==> src/rtl/nibble_link_pkg.sv <==
// Shared definitions for the 4-bit nibble instruction-load link (transmitter and receivers).
package nibble_link_pkg;

    localparam int NIBBLE_W         = 4;
    localparam int NIBBLES_PER_INSN = 8;
    localparam int INSN_W           = NIBBLE_W * NIBBLES_PER_INSN;

    localparam int ACK_TIMEOUT_DEF  = 255;
    localparam int DONE_TIMEOUT_DEF = 4095;
    localparam int TMR_W_DEF        = 12;

    typedef enum logic [2:0] {
        IDLE,
        DRIVE,
        GAP,
        WAIT_DONE,
        RESP
    } link_state_t;

endpackage

==> src/rtl/nibble_link_timer.sv <==
// Loadable/clearable up-counter with an equality expiry flag against a runtime limit.
module nibble_link_timer #(
    parameter int W = 12
) (
    input  logic         clk,
    input  logic         rst,
    input  logic         clr,
    input  logic         load,
    input  logic [W-1:0] load_val,
    input  logic         inc,
    input  logic [W-1:0] limit,
    output logic         expired
);

    logic [W-1:0] count_reg;

    always_ff @(posedge clk or posedge rst) begin
        if (rst) begin
            count_reg <= '0;
        end else if (clr) begin
            count_reg <= '0;
        end else if (load) begin
            count_reg <= load_val;
        end else if (inc) begin
            count_reg <= count_reg + W'(1);
        end
    end

    // Expiry is judged on the current count, so the owner sees it in the cycle the limit is reached.
    assign expired = (count_reg == limit);

endmodule

==> src/rtl/nibble_insn_tx.sv <==
// Host-side nibble transmitter: serialises a word LSB-nibble first over send/ack, then waits for done.
module nibble_insn_tx
    import nibble_link_pkg::*;
#(
    parameter int NIBBLES      = NIBBLES_PER_INSN,
    parameter int ACK_TIMEOUT  = ACK_TIMEOUT_DEF,
    parameter int DONE_TIMEOUT = DONE_TIMEOUT_DEF,
    parameter int TMR_W        = TMR_W_DEF
) (
    input  logic                         clk,
    input  logic                         rst,
    input  logic                         in_valid,
    output logic                         in_ready,
    input  logic [NIBBLE_W*NIBBLES-1:0]  in_data,
    output logic [NIBBLE_W-1:0]          nib_out,
    output logic                         send_out,
    input  logic                         ack_in,
    input  logic                         done_in,
    output logic                         busy,
    output logic                         resp_valid,
    output logic                         resp_timeout
);

    localparam int DATA_W = NIBBLE_W * NIBBLES;
    localparam int IDX_W  = $clog2(NIBBLES + 1);

    link_state_t         state_reg;
    logic [DATA_W-1:0]   shift_reg;
    logic [IDX_W-1:0]    idx_reg;
    logic                send_reg;
    logic                resp_valid_reg;
    logic                resp_timeout_reg;

    logic                tmr_clr;
    logic                tmr_expired;
    logic [TMR_W-1:0]    tmr_limit;

    // The timer only runs in the two waiting states; every other state holds it at zero,
    // so entry into DRIVE or WAIT_DONE always starts from a cleared count.
    assign tmr_clr   = !((state_reg == DRIVE) || (state_reg == WAIT_DONE));
    assign tmr_limit = (state_reg == DRIVE) ? TMR_W'(ACK_TIMEOUT) : TMR_W'(DONE_TIMEOUT);

    nibble_link_timer #(
        .W (TMR_W)
    ) u_timer (
        .clk      (clk),
        .rst      (rst),
        .clr      (tmr_clr),
        .load     (1'b0),
        .load_val ({TMR_W{1'b0}}),
        .inc      (!tmr_clr),
        .limit    (tmr_limit),
        .expired  (tmr_expired)
    );

    always_ff @(posedge clk or posedge rst) begin
        if (rst) begin
            state_reg        <= IDLE;
            shift_reg        <= '0;
            idx_reg          <= '0;
            send_reg         <= 1'b0;
            resp_valid_reg   <= 1'b0;
            resp_timeout_reg <= 1'b0;
        end else begin
            resp_valid_reg   <= 1'b0;
            resp_timeout_reg <= 1'b0;
            case (state_reg)
                IDLE: begin
                    if (in_valid) begin
                        shift_reg <= in_data;
                        idx_reg   <= '0;
                        send_reg  <= 1'b1;
                        state_reg <= DRIVE;
                    end
                end
                DRIVE: begin
                    // The receiver samples nib_out on the ack edge, so the shift happens on that same edge.
                    if (ack_in) begin
                        send_reg  <= 1'b0;
                        shift_reg <= shift_reg >> NIBBLE_W;
                        idx_reg   <= idx_reg + IDX_W'(1);
                        state_reg <= GAP;
                    end else if (tmr_expired) begin
                        send_reg         <= 1'b0;
                        resp_valid_reg   <= 1'b1;
                        resp_timeout_reg <= 1'b1;
                        state_reg        <= RESP;
                    end
                end
                GAP: begin
                    // A still-high ack belongs to the previous nibble; wait for it to clear.
                    if (!ack_in) begin
                        if (idx_reg == IDX_W'(NIBBLES)) begin
                            state_reg <= WAIT_DONE;
                        end else begin
                            send_reg  <= 1'b1;
                            state_reg <= DRIVE;
                        end
                    end
                end
                WAIT_DONE: begin
                    if (done_in) begin
                        resp_valid_reg <= 1'b1;
                        state_reg      <= RESP;
                    end else if (tmr_expired) begin
                        resp_valid_reg   <= 1'b1;
                        resp_timeout_reg <= 1'b1;
                        state_reg        <= RESP;
                    end
                end
                RESP: begin
                    state_reg <= IDLE;
                end
                default: begin
                    send_reg  <= 1'b0;
                    state_reg <= IDLE;
                end
            endcase
        end
    end

    assign in_ready     = (state_reg == IDLE);
    assign busy         = (state_reg != IDLE);
    assign send_out     = send_reg;
    assign nib_out      = shift_reg[NIBBLE_W-1:0];
    assign resp_valid   = resp_valid_reg;
    assign resp_timeout = resp_timeout_reg;

endmodule

==> config.mk <==
export PLATFORM = ihp-sg13g2
export DESIGN_NAME = nibble_insn_tx
export DESIGN_NICKNAME = d
export VERILOG_FILES = /design/src/rtl/nibble_link_pkg.sv /design/src/rtl/nibble_link_timer.sv /design/src/rtl/nibble_insn_tx.sv
export SDC_FILE = /design/constraint.sdc
export NUM_CORES = 1
export LEC_CHECK = 0
export ABC_AREA = 1
export BUFFER_PORTS_ARGS = -buffer_cell sg13g2_buf_2
export CAP_MARGIN = 40
export CORE_MARGIN = 20
export CORE_UTILIZATION = 56
export CTS_CLUSTER_SIZE = 4
export DETAILED_ROUTE_END_ITERATION = 10
export MAX_ROUTING_LAYER = Metal4
export PLACE_DENSITY = 0.82
export SYNTH_ARGS = -nofsm -noshare
export SYNTH_HDL_FRONTEND = slang
export SYNTH_SLANG_ARGS = --single-unit
==> constraint.sdc <==
create_clock -name clk -period 1.6 [get_ports clk]
set_input_delay 0.08 -clock clk [delete_from_list [all_inputs] [get_ports clk]]
set_output_delay 0.08 -clock clk [all_outputs]
set_load 0.005 [all_outputs]
==> results of run 1 <==
[synthesized netlist by cell type]
cell      number
nand2_2        7
inv_1         29
nor3_2         1
buf_1          9
dfrbpq_1      54
nand2_1       26
nor2b_1        2
nor4_1         2
o21ai_1       29
inv_2          2
buf_2          3
nor2_1        62
nor3_1        18
nand2b_1      15
buf_4          2
a21oi_1       29
nand4_1        1
nor2b_2        1
buf_8          2
nor2_2         4
nand3_1        8
[repair_timing]
action / in CTS / in global routing
endpoints found under the setup margin: 0 / 0
endpoints found under the hold margin: 0 / 2
hold buffers: 0 / 2
[power breakdown]
group          switching, W  internal [W]  total (W)
Combinational      0.000723      0.000487    0.00121
Sequential         0.000139       0.00247    0.00261
Clock              0.000269      0.000211   0.000480
[layer usage]
layer	up-vias	GRT usage, %	part of all wire [%]
Metal2	928	15.2	53
Metal4	0	0	2.2
Metal3	28	9.89	45
Metal1	1162	-	-
Metal5	-	-	0
[cell type report]
| cell class | instances | share of cell area, % |
|---|---|---|
| clock buffers | 9 | 2.45 |
| repair buffers | 75 | 12.1 |
| flip-flops and latches | 54 | 49.5 |
| clock inverters | 2 | 0.204 |
| multi-input cells | 205 | 32.5 |
| inverters | 31 | 3.23 |
[worst paths after layout]
check	from	end	slack (ps)	cells past startpoint
max	state_reg[2]	shift_reg[26]	230	11
min	in_data[28]	shift_reg[28]	30	3
max reg2reg	state_reg[2]	shift_reg[26]	230	11
min reg2reg	u_timer.count_reg[0]	u_timer.count_reg[0]	290	1
max in group asynchronous	rst	idx_reg[1]	930	4
min in group asynchronous	rst	u_timer.count_reg[11]	150	2
[through the flow]
stage	cell area (µm²)	util, %
6_report	5340	67.3
5_1_grt	5340	67.3
4_1_cts	5310	66.9
3_5_place_dp	5170	65.1
3_3_place_gp	5170	65.1
2_1_floorplan	4720	-
[cells by family after synthesis]
| logic type | after synthesis | share of synthesized area, % |
|---|---|---|
| compound gates | 58 | 11.1 |
| buf+inv | 47 | 7.22 |
| simple gates | 147 | 25.6 |
| flops | 54 | 56.0 |
[worst max-delay path: cells and delay by family, from the launching register on]
family                 cells  cell delay (ps)
buffers and inverters      5              550
and+or+nand+nor            5              460
AOI/OAI and AO/OA          1               50
DFF                        1              190
==> out/qor.yml, run 1 <==
layout:
  area_delta_synth_final_pct: 13.1
  layout_commonest_cell: "nor2_1"
  num_antenna_cells: 0
  most-common-layout-cells: "nor2_1 (62), dfrbpq_1 (54), buf_2 (45)"
  multi_input_area_mm2: 0.00174
  drive_above_1_share_pct: 18.4
  fillCellCount: 396
  layout.nets: 413
  layout.cells.non_filler: 376
  largest_register_ffs: 32
  seq_area_mm2: 0.00265
sta:
  drv_slew: 0
  rsz0062_at_grt: "no"
  fanout_violations: 0
  post-route-period-util_pct: 85.9
  min_period_ps: 1370
  hold_viol: 0
  worst_slack_ps: 226
  worst_pin_slew_ps: 237
  holdWs_ps: 32.1
  fmax_mhz: 728
  setup_viol: 0
  max-slew-margin-rel_pct: 90.6
  finalSetupTns_ps: 0
  skew_ps: 4.71
synthesis:
  syn_avg_cell_area_um2: 15.4
  synth_warnings: 1
  ys_types: 21
  netlist_area_mm2: 0.00472
  yosysSeqAreaShare_pct: 56.0
  synth_top_area_share_pct: 56.0
  synth_top_cell_by_area: "dfrbpq_1"
  synthesis.nets: 343
  synth_seq_cells: 54
  synthTopCellsByArea: "dfrbpq_1 (56%), nor2_1 (9.5%), a21oi_1 (5.6%)"
  syn_inst: 306
pwr:
  p_leak_nw: 189
  power_density_mw_per_mm2: 805
  p_total_w: 0.00430
  ir_worst_vdd_v: 0.0146
drt:
  dr_wl_metal3_um: 3340
  antenna_left: 0
  metal2Wirelength_um: 3960
  drt_pre_antenna_iters: 4
  viasPerCell: 5.63
  vias: 2118
  wl_per_cell_um: 19.9
  drc_errors: 0
  wl_um: 7470
  drt_iter0_drc: 134
  metal4_length_um: 166
floorplan:
  start_util_pct: 59.6
  die_y_um: 132
  taps: 0
  core.rowCount: 23
  io_pins: 46
  die_area_mm2: 0.0174
  die_w_um: 132
  core-area_mm2: 0.00793
placement:
  dp_slack_ps: 253
  gp_congestion: 0.638
  dp_cells: 363
  numPortBuffers: 45
  dp_hpwl_um: 6000
min_path:
  min_path_type: "in2reg"
worst_setup_path:
  critPathArrivalTime_ps: 1470
  critPathMaxFanout: 8
  cpMaxStageDelayCell: "dfrbpq_1"
  cp-start-kind: "register"
  end_kind: "register"
  cp_cell_sequence: "inv_1 -> nand2_2 -> nor2_2 -> inv_2 -> nor2_2 -> inv_2 -> nand2_2 -> buf_1 -> buf_1 -> nand2_1 -> o21ai_1"
  critPathKind: "reg2reg"
  critPathRequiredTime_ps: 1690
  critPathMaxStageDelay_ps: 190
global_route:
  grt_pass1_vias: 2188
  grt_max_degree: 9
  overflow: 0
  grtUsageTotal_pct: 8.51
  grt_pass1_wl_um: 12200
  antenna_found_initial: 0
clock_network:
  clockBufferDepth: 2
  cts.sinks: 54
  cts_tree: "built"
  clockRootBuffer: "buf_4"
  htreeDepth: 3
  post-cts-setup-buffers: 0
  cts_resized: 0
  cts.clk_slew.worst_paths_ps: 50
  cts_made_buffers: 9
  clock_latency_ps: 230
run:
  cap_violations: 0
outcome:
  outcome: "completed"
Power figures use the tool's default switching activity.
==> inputs of run 2 (changes only) <==
--- a/config.mk
+++ b/config.mk
@@ -7,5 +7,5 @@
 export LEC_CHECK = 0
 export ABC_AREA = 1
-export BUFFER_PORTS_ARGS = -buffer_cell sg13g2_buf_2
+export BUFFER_PORTS_ARGS = -buffer_cell sg13g2_buf_4
 export CAP_MARGIN = 40
 export CORE_MARGIN = 20
@@ -15,4 +15,5 @@
 export MAX_ROUTING_LAYER = Metal4
 export PLACE_DENSITY = 0.82
+export SKIP_CTS_REPAIR_TIMING = 1
 export SYNTH_ARGS = -nofsm -noshare
 export SYNTH_HDL_FRONTEND = slang
==> constraint.sdc (replaced) <==
create_clock -name clk -period 1.6 [get_ports clk]
set_input_delay 0 -clock clk [delete_from_list [all_inputs] [get_ports clk]]
set_output_delay 0 -clock clk [all_outputs]
set_load 0.005 [all_outputs]
==> out/qor.yml, run 2 (synthesized netlist as in run 1, its figures left out) <==
clock_network:
  clock_latency_ps: 230
  htreeDepth: 3
  clockRootBuffer: "buf_4"
  cts_made_buffers: 9
  cts_tree: "built"
  cts.clk_slew.worst_paths_ps: 50
  clockBufferDepth: 2
  cts.sinks: 54
outcome:
  outcome: "completed"
drt:
  drt_iter0_drc: 126
  wl_per_cell_um: 20.4
  dr_wl_metal3_um: 3410
  antenna_left: 0
  vias: 2201
  wl_um: 8150
  metal4_length_um: 192
  drc_errors: 0
  metal2Wirelength_um: 4550
  viasPerCell: 5.50
  drt_pre_antenna_iters: 4
layout:
  drive_above_1_share_pct: 17.3
  layout.cells.non_filler: 400
  seq_area_mm2: 0.00265
  layout_commonest_cell: "nor2_1"
  final_area_mm2: 0.00596
  layout.nets: 437
  area_delta_synth_final_pct: 26.2
  num_antenna_cells: 0
  most-common-layout-cells: "nor2_1 (62), buf_4 (54), dfrbpq_1 (54)"
  largest_register_ffs: 32
  fillCellCount: 338
  multi_input_area_mm2: 0.00174
worst_setup_path:
  cpMaxStageDelayCell: "buf_1"
  cp_cell_sequence: "inv_1 -> nand2_2 -> nor2_2 -> buf_1 -> buf_1 -> buf_1 -> nand2b_1 -> o21ai_1 -> a21oi_1"
  reg2reg_slack_ps: 190
  end_kind: "register"
  critPathMaxFanout: 8
  critPathKind: "reg2reg"
  critical_path_buf_inv_count: 4
  cp-start-kind: "register"
  critPathMaxStageDelay_ps: 210
  crit_family: "buffers and inverters"
  crit_top_cell: "buf_1"
  critPathArrivalTime_ps: 1520
  critPathRequiredTime_ps: 1710
floorplan:
  io_pins: 46
  die_area_mm2: 0.0174
  start_util_pct: 59.6
  core.rowCount: 23
  core-area_mm2: 0.00793
  die_y_um: 132
  taps: 0
  die_w_um: 132
pwr:
  p_leak_nw: 168
  ir_worst_vdd_v: 0.00476
  power_density_mw_per_mm2: 743
placement:
  dp_slack_ps: 228
  dp_hpwl_um: 6150
  dp_cells: 365
  gp_congestion: 0.640
  placed_area_mm2: 0.00543
  numPortBuffers: 45
sta:
  fanout_violations: 0
  worst_slack_ps: 191
  finalSetupTns_ps: 0
  fmax_mhz: 710
  setup_viol: 0
  rsz0062_at_grt: "no"
  worst_pin_slew_ps: 250
  drv_slew: 0
  skew_ps: 5.30
  min_period_ps: 1410
  hold_viol: 0
  post-route-period-util_pct: 88.1
  max-slew-margin-rel_pct: 90.0
global_route:
  antenna_found_initial: 0
  grt_max_degree: 9
  grt_pass1_vias: 2149
  grtUsageTotal_pct: 8.72
  grt_pass1_wl_um: 12400
  overflow: 0
min_path:
  min_path_type: "in2reg"
run:
  cap_violations: 0
## run 2: per-layer routing
layer	vias up	global-route usage (%)	share of wire (%)
Metal5	-	-	0
Metal4	0	0	2.4
Metal3	35	9.78	42
Metal2	952	16.0	56
Metal1	1214	-	-
## run 2: cell type report
type / instances / share of cell area [%]
multi-input combinational: 205 / 29.1
timing repair buffer: 99 / 21.2
clock inverter: 2 / 0.183
inverter: 31 / 2.89
clock buffer: 9 / 2.19
sequential: 54 / 44.4
## run 2: where the power goes
group          total (W)  switching (W)  internal [W]
logic            0.00132       0.000751      0.000573
clock network   0.000482       0.000271      0.000211
registers        0.00262       0.000152       0.00247
total            0.00443        0.00117       0.00325
## run 2: metrics by stage
stage               utilization [%]  hold WS, ps  power, W
global route                   75.1        0.755   0.00467
floorplan                         -         99.4   0.00356
detailed placement             68.4          168   0.00391
finish                         75.1         6.88   0.00443
global placement               68.4          168   0.00386
CTS                            70.2        -74.5   0.00439
## run 2: final timing paths
kind	start	to	cells past startpoint
max	state_reg[2]	shift_reg[14]	9
min reg2reg	u_timer.count_reg[0]	u_timer.count_reg[0]	1
max in group asynchronous	rst	shift_reg[2]	4
max reg2reg	state_reg[2]	shift_reg[14]	9
min in group asynchronous	rst	shift_reg[25]	2
min	in_data[16]	shift_reg[16]	3
## run 2: tightest hold or removal path: cells and delay by family
family	cells	cell delay (ps)
AOI/OAI and AO/OA	2	150
buffers and inverters	1	60
==> inputs of run 3 (changes only) <==
- PLACE_DENSITY: 0.82 -> 0.84
- RECOVER_POWER: not set -> 100
==> out/qor.yml, run 3 (synthesized netlist as in run 1, its figures left out) <==
outcome:
  outcome: "finished with violations"
  violations: "hold timing"
layout:
  drive_above_1_share_pct: 14.2
  most-common-layout-cells: "nor2_1 (63), dfrbpq_1 (54), buf_4 (45)"
  layout.nets: 431
  layout.cells.non_filler: 394
  num_antenna_cells: 0
  layout_commonest_cell: "nor2_1"
  fillCellCount: 374
  seq_area_mm2: 0.00265
  largest_register_ffs: 32
  multi_input_area_mm2: 0.00172
  area_delta_synth_final_pct: 24.3
sta:
  setup_viol: 0
  worst_pin_slew_ps: 245
  holdWs_ps: -1.99
  min_period_ps: 1420
  max-slew-margin-rel_pct: 90.2
  skew_ps: 3.17
  post-route-period-util_pct: 88.8
  fmax_mhz: 704
  drv_slew: 0
  finalSetupTns_ps: 0
  fanout_violations: 0
  rsz0062_at_grt: "no"
  hold_viol: 2
pwr:
  power.share.clock_pct: 10.9
  p_leak_nw: 165
  seqPwrFrac_pct: 59.7
  internal_power_w: 0.00323
  share_comb_of_total_power_pct: 29.4
  ir_worst_vdd_v: 0.00747
  power_density_mw_per_mm2: 746
  p_switching_w: 0.00115
  switching_share_pct: 26.3
drt:
  wl_um: 8080
  drt_pre_antenna_iters: 4
  vias: 2234
  viasPerCell: 5.67
  drc_errors: 0
  antenna_left: 0
  drt_iter0_drc: 128
  wl_per_cell_um: 20.5
clock_network:
  clockBufferDepth: 2
  htreeDepth: 3
  cts.clk_slew.worst_paths_ps: 50
  cts.sinks: 54
  clock_latency_ps: 230
  clockRootBuffer: "buf_4"
  cts_tree: "built"
  cts_made_buffers: 9
worst_setup_path:
  end_kind: "register"
  cpMaxStageDelayCell: "buf_1"
  cp-start-kind: "register"
  critPathRequiredTime_ps: 1700
  critPathMaxStageDelay_ps: 200
  critical_path_buf_inv_count: 5
  critPathKind: "reg2reg"
  critPathArrivalTime_ps: 1520
  critPathMaxFanout: 8
  crit_family: "buffers and inverters"
  cp_num_cells: 11
  reg2reg_slack_ps: 180
  cp_cell_sequence: "inv_1 -> nand2_2 -> nor2_2 -> inv_2 -> nor2_2 -> inv_2 -> nand2_2 -> buf_1 -> buf_1 -> nand2_1 -> o21ai_1"
  ff2ff_path_depth: 11
global_route:
  grt_max_degree: 9
  antenna_found_initial: 0
  gr-max-usage-layer: "Metal2"
  grt_use_metal2_pct: 16.0
  grtUsagemetal3_pct: 9.83
  grt_pass1_vias: 2164
  grtUsageTotal_pct: 8.72
  grt_pass1_wl_um: 12500
  overflow: 0
  gr-usage-metal4_pct: 0
placement:
  numPortBuffers: 45
  gp_congestion: 0.647
  dp_cells: 362
  dp_hpwl_um: 6200
floorplan:
  taps: 0
  start_util_pct: 59.6
  core-area_mm2: 0.00793
  core.rowCount: 23
  die_y_um: 132
  die_w_um: 132
  die_area_mm2: 0.0174
  io_pins: 46
min_path:
  min_path_type: "in2reg"
  hold_path_depth: 3
run:
  cap_violations: 0
## run 3: layout make-up
type	instances	share of cell area [%]
Inverter	31	2.94
Sequential cell	54	45.1
Multi-Input combinational cell	205	29.3
Clock inverter	2	0.185
Clock buffer	9	2.23
Timing Repair Buffer	93	20.3
## run 3: power groups by stage
stage	combinational (W)	sequential, W	clock, W
5_1_grt	0.00145	0.00264	0.000539
2_1_floorplan	0.000958	0.00260	0
3_5_place_dp	0.00128	0.00264	0
3_3_place_gp	0.00121	0.00263	0
4_1_cts	0.00128	0.00262	0.000495
6_report	0.00129	0.00261	0.000476
## run 3: tightest hold or removal path: cells and delay by family
family	cells	cell delay (ps)
buffers and inverters	1	60
AO/OA/AOI/OAI	2	140
## run 3: path summary, 6_finish.rpt
path	from	to
setup / recovery	state_reg[2]	shift_reg[24]
hold / removal	in_data[12]	shift_reg[12]
setup reg to reg	state_reg[2]	shift_reg[24]
hold reg to reg	u_timer.count_reg[0]	u_timer.count_reg[0]
max in group asynchronous	rst	resp_timeout
min in group asynchronous	rst	shift_reg[30]
## run 3: metal layers
layer,routed length [µm],share of wire [%]
Metal5,0,0
Metal3,3370,42
Metal4,188,2.3
Metal2,4520,56
## run 3: stage by stage
stage          worst slack, ps  power (W)  cell area, µm²  util, %  hold WS, ps
2_1_floorplan              446    0.00356            4720        -         99.4
3_3_place_gp               293    0.00384            5410     68.2          173
3_5_place_dp               222    0.00392            5410     68.2          171
4_1_cts                    201    0.00440            5550     70.0        -72.4
5_1_grt                   24.5    0.00463            5870     74.0        0.284
6_report                   180    0.00438            5870     74.0        -1.99
